<file path="src/rtl/dp_copy_engine.sv">
// rtl/dp_copy_engine.sv - block-copy sequencer that borrows the datapath from the control unit; optional macro COPY_OVERLAP_EN
module dp_copy_engine #(
  parameter logic [3:0] SCRATCH_REG = 4'd15
) (
  input  logic       Clk,
  input  logic       Reset,
  input  logic       Start,
  input  logic [7:0] Src,
  input  logic [7:0] Dst,
  input  logic [7:0] Len,
  output logic       Hold_Req,
  input  logic       Hold_Ack,
  output logic       Busy,
  output logic       Done,
  input  logic       CU_D_Wr,
  input  logic       CU_RF_s,
  input  logic       CU_RF_W_en,
  input  logic [7:0] CU_D_Addr,
  input  logic [3:0] CU_RF_W_Addr,
  input  logic [3:0] CU_RF_Ra_Addr,
  input  logic [3:0] CU_RF_Rb_Addr,
  input  logic [2:0] CU_Alu_s0,
  output logic       DP_D_Wr,
  output logic       DP_RF_s,
  output logic       DP_RF_W_en,
  output logic [7:0] DP_D_Addr,
  output logic [3:0] DP_RF_W_Addr,
  output logic [3:0] DP_RF_Ra_Addr,
  output logic [3:0] DP_RF_Rb_Addr,
  output logic [2:0] DP_Alu_s0
);

  typedef enum logic [2:0] {
    S_IDLE = 3'd0,
    S_WAIT = 3'd1,
    S_LD_A = 3'd2,
    S_LD_B = 3'd3,
    S_ST   = 3'd4,
    S_DONE = 3'd5
  } state_t;

  state_t     state_q, state_d;
  logic [7:0] rd_ptr_q, rd_ptr_d;
  logic [7:0] wr_ptr_q, wr_ptr_d;
  logic [7:0] cnt_q, cnt_d;
  logic [7:0] step;

`ifdef COPY_OVERLAP_EN
  // A forward move into an overlapping window must copy from the top down
  // so that source words are read before they are overwritten.
  logic desc_q, desc_d;
  logic overlap;
  assign overlap = (Len != 8'd0) && (Dst > Src) && ((Dst - Src) < Len);
  assign step    = desc_q ? 8'hFF : 8'h01;
`else
  assign step    = 8'h01;
`endif

  // State and operand registers
  always_ff @(posedge Clk) begin
    if (Reset) begin
      state_q  <= S_IDLE;
      rd_ptr_q <= 8'd0;
      wr_ptr_q <= 8'd0;
      cnt_q    <= 8'd0;
`ifdef COPY_OVERLAP_EN
      desc_q   <= 1'b0;
`endif
    end else begin
      state_q  <= state_d;
      rd_ptr_q <= rd_ptr_d;
      wr_ptr_q <= wr_ptr_d;
      cnt_q    <= cnt_d;
`ifdef COPY_OVERLAP_EN
      desc_q   <= desc_d;
`endif
    end
  end

  // Next-state logic and datapath bus multiplexing
  always_comb begin
    state_d       = state_q;
    rd_ptr_d      = rd_ptr_q;
    wr_ptr_d      = wr_ptr_q;
    cnt_d         = cnt_q;
`ifdef COPY_OVERLAP_EN
    desc_d        = desc_q;
`endif
    Busy          = (state_q != S_IDLE);
    Hold_Req      = 1'b0;
    Done          = 1'b0;
    DP_D_Wr       = CU_D_Wr;
    DP_RF_s       = CU_RF_s;
    DP_RF_W_en    = CU_RF_W_en;
    DP_D_Addr     = CU_D_Addr;
    DP_RF_W_Addr  = CU_RF_W_Addr;
    DP_RF_Ra_Addr = CU_RF_Ra_Addr;
    DP_RF_Rb_Addr = CU_RF_Rb_Addr;
    DP_Alu_s0     = CU_Alu_s0;

    // While the engine owns the datapath, every unlisted control field is 0.
    if (state_q == S_LD_A || state_q == S_LD_B || state_q == S_ST) begin
      Hold_Req      = 1'b1;
      DP_D_Wr       = 1'b0;
      DP_RF_s       = 1'b0;
      DP_RF_W_en    = 1'b0;
      DP_D_Addr     = 8'd0;
      DP_RF_W_Addr  = 4'd0;
      DP_RF_Ra_Addr = 4'd0;
      DP_RF_Rb_Addr = 4'd0;
      DP_Alu_s0     = 3'd0;
    end

    case (state_q)
      S_IDLE: begin
        if (Start) begin
          rd_ptr_d = Src;
          wr_ptr_d = Dst;
          cnt_d    = Len;
`ifdef COPY_OVERLAP_EN
          desc_d   = overlap;
          if (overlap) begin
            rd_ptr_d = Src + Len - 8'd1;
            wr_ptr_d = Dst + Len - 8'd1;
          end
`endif
          state_d  = (Len == 8'd0) ? S_DONE : S_WAIT;
        end
      end
      S_WAIT: begin
        Hold_Req = 1'b1;
        if (Hold_Ack) state_d = S_LD_A;
      end
      S_LD_A: begin
        DP_D_Addr = rd_ptr_q;
        DP_RF_s   = 1'b1;
        state_d   = S_LD_B;
      end
      S_LD_B: begin
        DP_D_Addr    = rd_ptr_q;
        DP_RF_s      = 1'b1;
        DP_RF_W_en   = 1'b1;
        DP_RF_W_Addr = SCRATCH_REG;
        state_d      = S_ST;
      end
      S_ST: begin
        DP_D_Addr     = wr_ptr_q;
        DP_D_Wr       = 1'b1;
        DP_RF_Ra_Addr = SCRATCH_REG;
        cnt_d         = cnt_q - 8'd1;
        rd_ptr_d      = rd_ptr_q + step;
        wr_ptr_d      = wr_ptr_q + step;
        state_d       = (cnt_q == 8'd1) ? S_DONE : S_LD_A;
      end
      S_DONE: begin
        Done    = 1'b1;
        state_d = S_IDLE;
      end
      default: state_d = S_IDLE;
    endcase
  end

endmodule

</file>
<file path="config.mk">
export PLATFORM = ihp-sg13g2
export DESIGN_NAME = dp_copy_engine
export DESIGN_NICKNAME = d
export VERILOG_FILES = /design/src/rtl/dp_copy_engine.sv
export SDC_FILE = /design/constraint.sdc
export NUM_CORES = 1
export LEC_CHECK = 0
export BUFFER_PORTS_ARGS = -buffer_cell sg13g2_buf_2
export CORE_ASPECT_RATIO = 0.8
export CORE_MARGIN = 30
export CORE_UTILIZATION = 35
export DETAILED_ROUTE_END_ITERATION = 8
export GPL_ROUTABILITY_DRIVEN = 0
export HOLD_SLACK_MARGIN = 0.15
export PLACE_DENSITY = 0.56
export SKIP_LAST_GASP = 1
export SYNTH_ARGS = -nofsm -noshare
export SYNTH_HDL_FRONTEND = slang
export SYNTH_SLANG_ARGS = --single-unit
</file>
<file path="constraint.sdc">
create_clock -name Clk -period 1.6 [get_ports Clk]
set_clock_uncertainty 0.15 [all_clocks]
set_input_delay 0.32 -clock Clk [delete_from_list [all_inputs] [get_ports Clk]]
set_output_delay 0.32 -clock Clk [all_outputs]
set_load 0.02 [all_outputs]
</file>
# [After elaboration in Yosys (flattened, before gate mapping)]
# Cells that the tools add are included.
[totals] regBits=27 out_inout_bits=29
[op_classes] addsub=3 n_eq_ne=8 muxes=28 reduce_logical=9
[op_table] op="case mux 8 bit (2 select lines)" n=4
[op_table] op="two-way mux 8 bit" n=4
[op_table] op="two-way mux 4 bit" n=5
[op_table] op="adder 8 x 1 -> 8 bit (second input constant)" n=2
[op_table] op="two-way mux 3 bit" n=5
[op_table] op="case mux 3 bit (5 select lines)" n=1
[op_table] op="two-way mux 1 bit" n=9
[op_table] op="equality test 8 x 1 -> 1 bit (second input constant)" n=1
[op_table] op="logical NOT 8 bit" n=1
[op_table] op="subtractor 8 x 1 -> 8 bit (second input constant)" n=1
[op_table] op="equality test 3 x 2 -> 1 bit (second input constant)" n=2
[op_table] op="equality test 3 bit (second input constant)" n=2
[op_table] op="inequality test 2 bit (second input constant)" n=2
[op_table] op="AND reduction 2 bit" n=2
[op_table] op="equality test 3 x 1 -> 1 bit (second input constant)" n=1
[op_table] op="logical NOT 3 bit" n=1
[op_table] op="nonzero test 3 bit" n=1
[op_table] op="logical OR 1 bit" n=2
[op_table] op="nonzero test 2 bit" n=1
[op_table] op="OR reduction 2 bit" n=1

# [Logic depth before layout (Yosys ltp)]
# Gate-level depths: netlist of run 1.
[logic_depth] depth_word=5 ltp_mapped=7

# [Least setup slack after synthesis of run 1]
# No wires, ideal clock.
[synth_path] path_kind="register to output" start="reg state_q[1]" end="out DP_D_Addr[0]" t_arrival_ns=0.858 t_required_ns=1.130 path_slack_ns=0.272 path_stages_with_launch=7 path_cell_list="dfrbpq_1 > buf_2 > nor2_1 > nand2_1 > buf_2 > nand2b_2 > o21ai_1"
[synth_via] elab_chain_len=5 word_cells_on_any_way=8 cone_classes="eq/ne: 3; mux: 2; reduce/logical: 3"
[synth_rtl] element="start, declared" line="42" text="state_t state_q, state_d;"
[synth_rtl] element="start signal, assigned" line="70" text="state_q <= state_d;"
[synth_rtl] element="equality test 3 x 2 -> 1 bit" line="102, 114"
[synth_rtl] element="logical OR 1 bit (2 in series)" line="102" text="if (state_q == S_LD_A || state_q == S_LD_B || state_q == S_ST) begin"
[synth_rtl] element="two-way mux 8 bit" line="102"
[synth_rtl] element="case mux 8 bit (2 select lines) (*)" line="114" text="case (state_q)"
[synth_rtl] element="end, declared" line="26" text="output logic [7:0] DP_D_Addr,"
# Every way passes the cells marked *; elsewhere a longest branch is shown, timed or not.

# [Worst setup path in the final report of run 1]
[layout_path] start="reg state_q[1]" end="out DP_RF_s"
[layout_via] elab_chain_len=5 word_cells_on_any_way=8 cone_classes="eq/ne: 3; mux: 2; reduce/logical: 3"
[layout_rtl] element="equality test 3 x 2 -> 1 bit" line="102, 114"
[layout_rtl] element="logical OR 1 bit (2 in series)" line="102"
[layout_rtl] element="two-way mux 1 bit" line="102"
[layout_rtl] element="two-way mux 1 bit (*)" line="114"
[layout_rtl] element="end, declared" line="24" text="output logic DP_RF_s,"
# Marks and branches as above.

==> results by stage, run 1 <==
Synth:
- In this run, distinct cell masters in the synthesized netlist total 33.
- The synthesized instance count is slightly above 300.
- The synthesized design contains 27 register bits.
- The most area-hungry cell type in the Yosys netlist is dfrbpq_1.
- The area share of the leading cell type in the synthesized netlist is between 30% and 40%.
- For this run, the number of Yosys warnings is 1.
- The mean post-synth cell area is around 13 um2.
- Yosys attributes the largest share of cell area to dfrbpq_1 33%, o21ai_1 8.4%, a21oi_1 8.0%.
- Sequential cells were found to cover between 30% and 40% of the synthesized design area.
- Summing every instance area after synthesis gives ~4000 um2.

STA:
- Hold timing on the final database bottoms out at a slack of 0.1723 ns.
- The number of max-fanout violations in the final report is 0.
- Summed over all failing endpoints, the final setup total negative slack is 0 ns.
- The final number of max-transition violations is 0.
- The final critical-path required period is around 1.6 ns.
- Setup repair after global routing could not meet its margin everywhere.
- In this run the tightest slew margin relative to its limit is between 80% and 90%.
- The final setup violation count is 0.
- Static timing analysis puts the maximum clock frequency at approximately 640 MHz.
- The slew at the pin closest to its max-slew limit is about 0.28 ns.
- The final worst-path cycle share is a little under 100%.
- The final hold violation count is 0.

GRT:
- The first global-routing pass estimated 17210 um of wire.
- Global routing finished with a remaining overflow of 0.
- The initial antenna violation count is 0.
- Entering global routing, the biggest net connects 9 pins.
- Global routing consumed, over all layers together, ~5.4% of the routing resources.
- The via count of the first global-routing pass is about 2700.

Power:
- The switching share of power is 26.49%.
- The share of total power in sequential cells is between 50% and 60%.
- IR analysis of the VDD net gives a maximum drop of between 4000 and 5000 uV.
- Of the total power, combinational logic draws around a quarter.
- The power density normalized to cell area is approximately 340 nW/um2.
- The cell leakage power is approximately 0.40 uW.
- The net switching power of the design is 468.4 uW.
- In this run, the clock network consumes around 16% of the power.
- The internal portion of total power is 1299 uW.

Final layout:
- The share of layout cells above drive strength 1 is 23.82%.
- From synthesis to final layout, the design area changed by 28.97%.
- The final layout net count is 500.
- The number of diodes is 0.
- The utilization after layout is a little under half.
- The area of all placed cells without fillers is between 5000 and 6000 um2.

Clock tree:
- TritonCTS built the clock tree.
- The TritonCTS sink count is 27.
- CTS placed an instance of buf_4 at the clock tree root.
- The clock tree synthesis step divided the H-tree into 2 levels.
- The clock passes through at most 2 buffers.
- The TritonCTS buffer count is 5.
- Clock-pin slew was measured on the worst setup and hold paths at approximately 0.050 ns.
- The later-pin clock latency in the skew report is about 0.2 ns.

Detailed routing:
- For this run, design rule violations remaining after detail routing come to 0.
- The number of search-and-repair iterations in the first detailed-routing pass is 4.
- The via total after detailed routing is roughly 2600.
- The detail-routed via count per cell is ~5.8.
- The final routed wirelength across all metal layers is 11620 um.
- For this block, the initial DRC count from the detailed router was between 100 and 150.
- The antenna violation net count after detailed routing is 0.
- Dividing the detail-routed wire length by the instance count gives 26.12 um.

Run status:
- The run finished with clean final reports.

Floorplanning:
- The core area is about 11000 um2.
- The effective utilization at floorplan is a little over a third.
- The floorplan has 25 rows.
- The chip width is about 180 um.
- Measured along the y axis, the die boundary spans 155.5 um.
- The die covers between 20000 and 30000 um2.
- The I/O pin count is just over 80.
- During tapcell insertion the tool placed 0 well taps.

Critical path:
- The critical path is of the reg -> out type.
- The critical path required time is around 1.1 ns.
- The worst setup path is launched from a flip-flop.
- At the worst endpoint, the arrival time is roughly 1.1 ns.
- The maximum fanout encountered on the critical timing path is 6.
- STA classifies the critical path endpoint as a primary output.

Placed design:
- After legalization and detailed placement, the total HPWL measured 9718 um.
- The number of input and output port buffers inserted is around 80.
- The post-place instance area is about 5000 um2.

Min path:
- The worst hold path belongs to the class reg -> reg.

Job:
- Across the run, the number of max-cap violations was 0.
## through the flow
stage	total power [uW]	cells	setup slack, ns
floorplan	1312	337	0.2717
global route	1842	445	-0.03840
CTS	1767	443	0.02003
detailed placement	1497	434	0.2057
global placement	1495	434	0.2205
finish	1768	445	0.04683
## cell families after synthesis
group / count (synthesis) / share of synthesized area (%)
simple gates: 121 / 28.15
compound gates: 103 / 26.09
buf+inv: 53 / 9.778
flops: 27 / 33.16
mux: 5 / 2.274
xor+xnor: 1 / 0.3638
other cells: 1 / 0.1819
## repair_timing
item                                    in CTS  in global routing
endpoints found under the setup margin      13                 27
gates resized for setup                      2                  9
hold buffers                                 1                  0
setup buffers                                2                  2
hold endpoints to repair                     3                  0
pin swaps                                    1                  2
## worst max-delay path, stage by stage (launching register included)
cell,delay [ns]
dfrbpq_1,0.21
nor2b_2,0.19
buf_1,0.15
buf_1,0.15
a21o_1,0.10
buf_2,0.10
## worst paths after layout
path | startpoint | depth (start not counted) | end | slack [ns]
hold / removal | wr_ptr_q[3] | 2 | wr_ptr_q[3] | 0.17
setup / recovery | state_q[1] | 5 | DP_RF_s | 0.05
hold reg to reg | wr_ptr_q[3] | 2 | wr_ptr_q[3] | 0.17
setup reg to reg | state_q[1] | 6 | wr_ptr_q[7] | 0.27
## state kept, by name (all words and copies together) (netlist names)
register / cells
cnt_q: 8
rd_ptr_q: 8
state_q: 3
wr_ptr_q: 8
## Yosys cell counts, drive strengths merged
cell / count
nand2b: 6
and3: 5
a21oi: 36
a21o: 6
o21ai: 37
nor4: 5
tiehi: 1
nand3b: 2
nor3: 20
nand2: 9
and4: 3
or3: 4
nand4: 7
nor2: 29
dfrbpq: 27
xnor2: 1
nor2b: 7
and2: 11
mux2: 5
buf: 25
nand3: 7
a221oi: 10
inv: 28
a22oi: 14
or4: 1
or2: 5
## cell type report
cell class | instances | area (um2)
Clock buffer | 5 | 72.58
Multi-Input combinational cell | 230 | 2283
Tie cell | 27 | 196.0
Fill cell | 739 | 6104
Sequential cell | 27 | 1325
Inverter | 28 | 152.4
Clock inverter | 1 | 5.443
Timing Repair Buffer | 127 | 1112
## placed cells by master (no fill, tap or decap), drive strengths merged, types with 9 or more instances in the layout
master	synthesis	layout
a22oi	14	14
o21ai	37	37
and2	11	11
tiehi	1	27
inv	28	29
nand2	9	9
nor3	20	20
dfrbpq	27	27
a221oi	10	10
a21oi	36	36
buf	25	131
nor2	29	29
## power groups by stage
stage | Sequential, uW | Clock (uW) | Combinational [uW]
CTS | 1030 | 279 | 457
global placement | 1040 | 0 | 451
floorplan | 1030 | 0 | 283
global route | 1040 | 300 | 507
finish | 1030 | 275 | 463
detailed placement | 1040 | 0 | 453
## per-layer routing
layer   GRT usage (%)  vias up  wire length (um)  part of all wire (%)
Metal5              0        -                 0                     0
Metal4              0        0                83                  0.71
Metal3          9.848       24              5960                    51
Metal2          11.90     1201              5579                    48
Metal1              -     1364                 -                     -
Power figures use the tool's default switching activity.
==> inputs of run 2 (changes only) <==
--- a/config.mk
+++ b/config.mk
@@ -13,6 +13,7 @@
 export GPL_ROUTABILITY_DRIVEN = 0
 export HOLD_SLACK_MARGIN = 0.15
 export PLACE_DENSITY = 0.56
+export RECOVER_POWER = 50
 export SKIP_LAST_GASP = 1
 export SYNTH_ARGS = -nofsm -noshare
 export SYNTH_HDL_FRONTEND = slang
==> results by stage, run 2 (synthesized netlist as in run 1, its figures left out) <==
Clock tree:
- The clock root buffer is buf_4 (unchanged).
- The TritonCTS sink count was 27 (unchanged).
- The TritonCTS buffer count is 5 (unchanged).
- The H-tree depth is 2 (unchanged).
- The clock tree from TritonCTS is built (unchanged).
- The later-pin clock latency in the skew report is 0.20 ns (about the same).
- The maximum buffer depth of the clock tree is 2 (unchanged).
- The clock slew at the register clock pins of the worst setup and hold paths is 0.05 ns (about the same).

STA:
- The final setup TNS came to 0 ns (unchanged).
- The worst slew slack as a fraction of its limit came to 85.83% (was 88.98%).
- The final critical-path required period is 1.556 ns (was 1.553 ns).
- The final number of max-transition violations was 0 (unchanged).
- The final worst-path cycle share came to 97.25% (was 97.07%).
- RSZ-0062 raised after global routing: true (unchanged).
- The fmax was 642.7 MHz (was 643.8 MHz).
- The number of max-fanout violations in the final report came to 0 (unchanged).
- The final hold violation count is 0 (unchanged).
- The slew at the pin closest to its max-slew limit is 0.3554 ns (was 0.2762 ns).
- The final setup violation count is 0 (unchanged).

Final layout:
- The final layout net count was 500 (unchanged).
- The share of layout cells above drive strength 1 is 22.47% (was 23.82%).
- The number of diodes came to 0 (unchanged).
- The area of all placed cells without fillers is 5117 um2 (was 5146 um2).
- The layout overhead on the synthesized area is 28.24% (was 28.97%).
- The leading cell type in the layout, fill and taps excluded is buf_2 (unchanged).
- Commonest cells after routing, fill and taps aside: 87 x buf_2, 39 x buf_1, 37 x o21ai_1 (was 91 x buf_2, 37 x o21ai_1, 35 x a21oi_1).
- The area taken by flip-flops and latches was 1325 um2 (unchanged).
- The total of fill cells in the finished design is 745 (was 739).
- The multi-input combinational cell area is 2277 um2 (was 2283 um2).
- Registers with the highest flip-flop counts: cnt_q: 8 flops, rd_ptr_q: 8 flops, wr_ptr_q: 8 flops (unchanged).

Floorplanning:
- The full die area is 27890 um2 (unchanged).
- The core area is 11250 um2 (unchanged).
- The I/O pin count came to 83 (unchanged).
- The number of well-tap cells placed came to 0 (unchanged).
- The vertical die dimension came to 155.5 um (unchanged).
- The effective utilization at floorplan came to 35.47% (unchanged).
- The chip width came to 179.4 um (unchanged).
- The count of standard-cell rows is 25 (unchanged).

Critical path:
- The endpoint kind of the worst setup timing path is a primary output (unchanged).
- The endpoint arrival time on the critical path is 1.09 ns (was 1.08 ns).
- The type of the worst setup path was reg -> out (unchanged).
- The maximum fanout encountered on the critical timing path came to 6 (unchanged).
- The critical path required time is 1.13 ns (about the same).
- The launching element type of the critical path was a flip-flop (unchanged).

Job:
- The number of maximum-capacitance violations came to 0 (unchanged).

GRT:
- The total congestion overflow is 0 (unchanged).
- The wire length of the first global-routing pass came to 17210 um (unchanged).
- The initial antenna violation count is 0 (unchanged).
- The via count of the first global-routing pass is 2689 (unchanged).
- The global router's overall resource usage is 5.394% (unchanged).
- The maximum number of pins on one net before global-route repair is 9 (unchanged).

Detailed routing:
- The remaining routing DRC violations is 0 (unchanged).
- The post-detailed-route wirelength per cell came to 26.11 um (was 26.12 um).
- The Metal3 layer wire length in the routed design is 5947 um (was 5960 um).
- The violation count after the first detailed-routing iteration came to 112 (was 118).
- The routed length on Metal2 is 5484 um (was 5579 um).
- The detailed-routed wire length on Metal4 is 185 um (was 83 um).
- The final routed wirelength across all metal layers is 11620 um (about the same).
- The detail-routed via count per cell came to 5.849 (was 5.818).
- The antenna violation net count after detailed routing came to 0 (unchanged).
- The number of search-and-repair iterations in the first detailed-routing pass is 4 (unchanged).
- The via total after detailed routing was 2603 (was 2589).

Power:
- The worst supply voltage drop on vdd is 4420 uV (was 4425 uV).
- The power density normalized to cell area was 343.7 nW/um2 (about the same).
- The cell leakage power is 0.3968 uW (was 0.3967 uW).

Placed design:
- The post-place instance area is 4995 um2 (unchanged).
- The placed wire-length estimate came to 9718 um (unchanged).
- The number of input and output port buffers inserted is 82 (unchanged).

Run status:
- Status: finished, final reports clean (unchanged).

Min path:
- The worst min-delay path category is reg -> reg (unchanged).
[run 2: changes by cell type in the layout (fill, tap and decap cells not counted)]
cell,delta
buf_8,-1
a21oi_1,+1
a21oi_2,-1
buf_2,-4
buf_1,+5
[run 2: layer usage]
layer   part of all wire [%]  global-route usage (%)
Metal2                    47                   11.90
Metal5                     0                       0
Metal4                   1.6                       0
Metal3                    51                   9.848
[run 2: through the flow]
stage          setup slack [ns]  hold slack (ns)  instances  power (uW)  util (%)
6_report                0.04400           0.1682        445        1759     45.48
5_1_grt                -0.03840           0.1760        445        1836     45.48
4_1_cts                 0.02003           0.1615        443        1767     45.44
3_5_place_dp             0.2057           0.1462        434        1497     44.40
3_3_place_gp             0.2205           0.1495        434        1495     44.40
2_1_floorplan            0.2717           0.1289        337        1312         -
[run 2: report_power, final]
part / internal [uW] / switching, uW
Combinational: 190 / 265
Clock: 118 / 154
Sequential: 986 / 45.2
Total: 1290 / 464
[run 2: final cells by class]
type | instances | area share (%)
Tie cell | 27 | 3.830
Clock buffer | 5 | 1.418
Multi-Input combinational cell | 230 | 44.50
Clock inverter | 1 | 0.1064
Inverter | 28 | 2.979
Timing Repair Buffer | 127 | 21.28
Sequential cell | 27 | 25.89
[run 2: worst max-delay path, stage by stage (launching register included)]
cell and delay [ns]:
dfrbpq_1 0.21, nor2b_2 0.19, buf_1 0.15, buf_1 0.15, a21o_1 0.10, buf_2 0.10
[run 2: path summary, 6_finish.rpt]
path          startpoint          end  slack (ns)  cells past startpoint
min          wr_ptr_q[3]  wr_ptr_q[3]        0.17                      2
min reg2reg  wr_ptr_q[3]  wr_ptr_q[3]        0.17                      2
max reg2reg   state_q[1]  rd_ptr_q[7]        0.08                      7
max           state_q[1]      DP_RF_s        0.04                      5
[run 2: repair_timing]
item                       CTS  global route
resized for setup            2             9
cloned                       0             0
hold endpoints to repair     3             0
hold buffers                 1             0
setup buffers                2             2
pin swaps                    1             2
setup endpoints to repair   13            27
==> inputs of run 3 (changes only) <==
--- a/config.mk
+++ b/config.mk
@@ -5,6 +5,7 @@
 export SDC_FILE = /design/constraint.sdc
 export NUM_CORES = 1
 export LEC_CHECK = 0
+export ABC_AREA = 1
 export BUFFER_PORTS_ARGS = -buffer_cell sg13g2_buf_2
 export CORE_ASPECT_RATIO = 0.8
 export CORE_MARGIN = 30
@@ -12,7 +13,7 @@
 export DETAILED_ROUTE_END_ITERATION = 8
 export GPL_ROUTABILITY_DRIVEN = 0
 export HOLD_SLACK_MARGIN = 0.15
-export PLACE_DENSITY = 0.56
+export PLACE_DENSITY = 0.57
 export RECOVER_POWER = 50
 export SKIP_LAST_GASP = 1
 export SYNTH_ARGS = -nofsm -noshare
==> results by stage, run 3 <==
STA:
- The final number of max-transition violations is 0 (unchanged).
- The final worst-path cycle share is 99.97% (was 97.25%).
- The worst slew slack as a fraction of its limit is 88.47% (was 85.83%).
- The fmax came to 625.2 MHz (was 642.7 MHz).
- The worst hold slack is 0.1590 ns (was 0.1682 ns).
- The number of max-fanout violations in the final report was 0 (unchanged).
- The final hold violation count is 0 (unchanged).
- The worst-case setup margin in the final layout was 0.0005064 ns (was 0.04400 ns).
- The final critical-path required period is 1.599 ns (was 1.556 ns).
- The final setup violation count came to 0 (unchanged).
- The slew at the pin closest to its max-slew limit is 0.2892 ns (was 0.3554 ns).
- RSZ-0062 raised after global routing: true (unchanged).

Power:
- The total power after layout is 1740 uW (was 1759 uW).
- The cell leakage power is 0.3532 uW (was 0.3968 uW).
- The worst supply voltage drop on vdd is 3412 uV (was 4420 uV).
- The power density normalized to cell area came to 356.3 nW/um2 (was 343.7 nW/um2).

Final layout:
- The final layout net count was 491 (was 500).
- The utilization after layout is 47.51% (was 45.48%).
- The area of all placed cells without fillers is 4883 um2 (was 5117 um2).
- The number of diodes is 0 (unchanged).
- The leading cell type in the layout, fill and taps excluded is buf_2 (unchanged).
- Commonest cells after routing, fill and taps aside: 89 x buf_2, 44 x o21ai_1, 42 x inv_1 (was 87 x buf_2, 39 x buf_1, 37 x o21ai_1).
- The share of layout cells above drive strength 1 is 26.38% (was 22.47%).
- The total of fill cells in the finished design is 663 (was 745).
- The layout overhead on the synthesized area is 34.89% (was 28.24%).
- Registers with the highest flip-flop counts: cnt_q: 8 flops, rd_ptr_q: 8 flops, wr_ptr_q: 8 flops (unchanged).

Synth:
- The mean post-synth cell area came to 12.23 um2 (was 12.83 um2).
- The primary flip-flop cell chosen by synthesis mapping is dfrbpq_1 (unchanged).
- Synth cell count leaders: 44 x o21ai_1, 42 x inv_1, 36 x nand2_1, 35 x a21oi_1 (was 37 x o21ai_1, 35 x a21oi_1, 28 x inv_1, 28 x nor2_1, 27 x dfrbpq_1).
- The library cell with the highest instance count after synthesis is o21ai_1 (unchanged).
- The number of distinct standard cells referenced by the synthesized netlist is 28 (was 33).
- Top post-synthesis cells by area: dfrbpq_1 37%, o21ai_1 11%, a21oi_1 8.8% (was dfrbpq_1 33%, o21ai_1 8.4%, a21oi_1 8.0%).
- The number of warning messages in the yosys log was 1 (unchanged).
- The synthesized instance count is 296 (was 311).
- The most area-hungry cell type in the Yosys netlist is dfrbpq_1 (unchanged).
- The flop and latch count out of synthesis was 27 (unchanged).
- The total standard cell area after synthesis is 3620 um2 (was 3990 um2).
- The proportion of synthesized chip area in sequential cells was 36.54% (was 33.16%).
- The area share of the leading cell type in the synthesized netlist is 36.54% (was 33.16%).

Clock tree:
- The maximum buffer depth of the clock tree is 2 (unchanged).
- The H-tree depth is 2 (unchanged).
- The TritonCTS sink count is 27 (unchanged).
- The TritonCTS buffer count is 5 (unchanged).
- The clock tree from TritonCTS is built (unchanged).
- The clock root buffer is buf_4 (unchanged).
- The later-pin clock latency in the skew report is 0.20 ns (about the same).
- The clock slew at the register clock pins of the worst setup and hold paths is 0.05 ns (about the same).

Critical path:
- The worst reg2reg path endpoint is cnt_q[3] (was rd_ptr_q[7]).
- The critical path required time is 1.13 ns (about the same).
- The peak per-stage delay on the critical path is 0.24 ns (was 0.21 ns).
- The endpoint arrival time on the critical path is 1.13 ns (was 1.09 ns).
- The start point of the critical path was state_q[2] (was state_q[1]).
- The number of logic stages on the critical path including buffering is 7 (was 5).
- The launching element type of the critical path is a flip-flop (unchanged).
- The highest-delay cell along the critical path was dfrbpq_2 (was dfrbpq_1).
- Critical Path, Cell by Cell: inv_8 > nor3_2 > nor2_2 > buf_8 > a22oi_1 > o21ai_1 > buf_2 (was nor2b_2 > buf_1 > buf_1 > a21o_1 > buf_2).
- The worst setup path endpoint is DP_D_Addr[4] (was DP_RF_s).
- The type of the worst setup path is reg -> out (unchanged).
- The start of the worst register-to-register path is state_q[2] (was state_q[1]).
- The register-to-register setup slack came to 0.12 ns (was 0.08 ns).
- The maximum fanout encountered on the critical timing path was 8 (was 6).
- The endpoint kind of the worst setup timing path is a primary output (unchanged).
- The worst-case reg-to-reg path depth came to 10 (was 7).
- The cell family with the largest share of critical-path delay is simple AND/OR/NAND/NOR gates (was buffers and inverters).
- The critical path buffer and inverter count is 3 (unchanged).

Floorplanning:
- The number of well-tap cells placed is 0 (unchanged).
- The core area was 10280 um2 (was 11250 um2).
- The effective utilization at floorplan is 35.22% (was 35.47%).
- The full die area came to 26220 um2 (was 27890 um2).
- The vertical die dimension came to 151.0 um (was 155.5 um).
- The chip width is 173.7 um (was 179.4 um).
- The I/O pin count is 83 (unchanged).
- The count of standard-cell rows came to 24 (was 25).

GRT:
- The maximum number of pins on one net before global-route repair is 9 (unchanged).
- The initial antenna violation count is 0 (unchanged).
- The total congestion overflow is 0 (unchanged).
- The global router's overall resource usage was 5.338% (was 5.394%).
- The via count of the first global-routing pass came to 2396 (was 2689).
- The wire length of the first global-routing pass is 15580 um (was 17210 um).

Detailed routing:
- The detail-routed via count per cell is 5.356 (was 5.849).
- The remaining routing DRC violations came to 0 (unchanged).
- The number of search-and-repair iterations in the first detailed-routing pass was 4 (unchanged).
- The antenna violation net count after detailed routing is 0 (unchanged).
- The post-detailed-route wirelength per cell is 24.83 um (was 26.11 um).
- The via total after detailed routing came to 2335 (was 2603).
- The final routed wirelength across all metal layers is 10830 um (was 11620 um).
- The violation count after the first detailed-routing iteration came to 137 (was 112).

Placed design:
- The number of input and output port buffers inserted is 82 (unchanged).
- The placed wire-length estimate is 9086 um (was 9718 um).
- The post-place instance area came to 4621 um2 (was 4995 um2).
- The post-placement worst setup slack was 0.05629 ns (was 0.2057 ns).

Job:
- The number of maximum-capacitance violations came to 0 (unchanged).

Run status:
- Status: finished, final reports clean (unchanged).

Min path:
- The worst min-delay path category is in -> reg (was reg -> reg).
run 3: changes by cell type in the layout (fill, tap and decap cells not counted), sizes merged, moves of 7 or more:
cell	change
nor3	-9
nand2	+27
o21ai	+7
inv	+16
a22oi	-8
and2	-10
run 3: power breakdown:
group          internal [uW]  switching [uW]
clock network            118             148
logic                    178             264
registers                997            34.3
total                   1290             446
run 3: repair_timing:
item	4_1_cts	5_1_grt
cloned	0	0
setup endpoints to repair	18	23
gates resized for setup	7	16
hold buffers	1	0
setup buffers	1	10
endpoints found under the hold margin	1	0
pin swaps	0	1
run 3: stage by stage:
step	std cells	setup TNS [ns]
2_1_floorplan	322	0
3_3_place_gp	418	0
3_5_place_dp	418	0
4_1_cts	426	-0.06618
5_1_grt	436	-0.7330
6_report	436	0
run 3: layout make-up:
type	instances	area (um2)	area share (%)
clock buffers	5	72.58	1.486
inverters	44	259.5	5.314
clock inverters	1	5.443	0.1115
flip-flops and latches	27	1326	27.16
multi-input cells	209	1912	39.17
tie cells	27	196.0	4.013
repair buffers	123	1110	22.74
run 3: tightest hold or removal path, stage by stage:
cell,delay [ns]
buf_2,0.06
nand2_1,0.04
a21oi_1,0.06
run 3: kinds of logic (layout without fill, tap and decap cells):
logic type      count (synthesis)  after routing  share of synthesized area (%)
simple gates                  115            115                          26.82
xor+xnor                        1              1                         0.4010
buf+inv                        59            173                          11.38
flops                          27             27                          36.54
compound gates                 93             93                          24.66
other cells                     1             27                         0.2005
run 3: worst min path at each step:
stage,from,depth (start not counted),endpoint
after global placement,cnt_q[6],2,cnt_q[6]
after detailed placement,cnt_q[6],2,cnt_q[6]
after global routing,Reset,2,rd_ptr_q[2]
after floorplan,cnt_q[6],2,cnt_q[6]
final,Src[1],3,rd_ptr_q[1]
after CTS,Src[1],3,rd_ptr_q[1]
run 3: metal layers:
layer / track usage, % / routed length, um / up-vias
Metal1: - / - / 1256
Metal2: 11.73 / 4964 / 1027
Metal3: 9.836 / 5529 / 52
Metal4: 0 / 333 / 0
Metal5: 0 / 0 / -
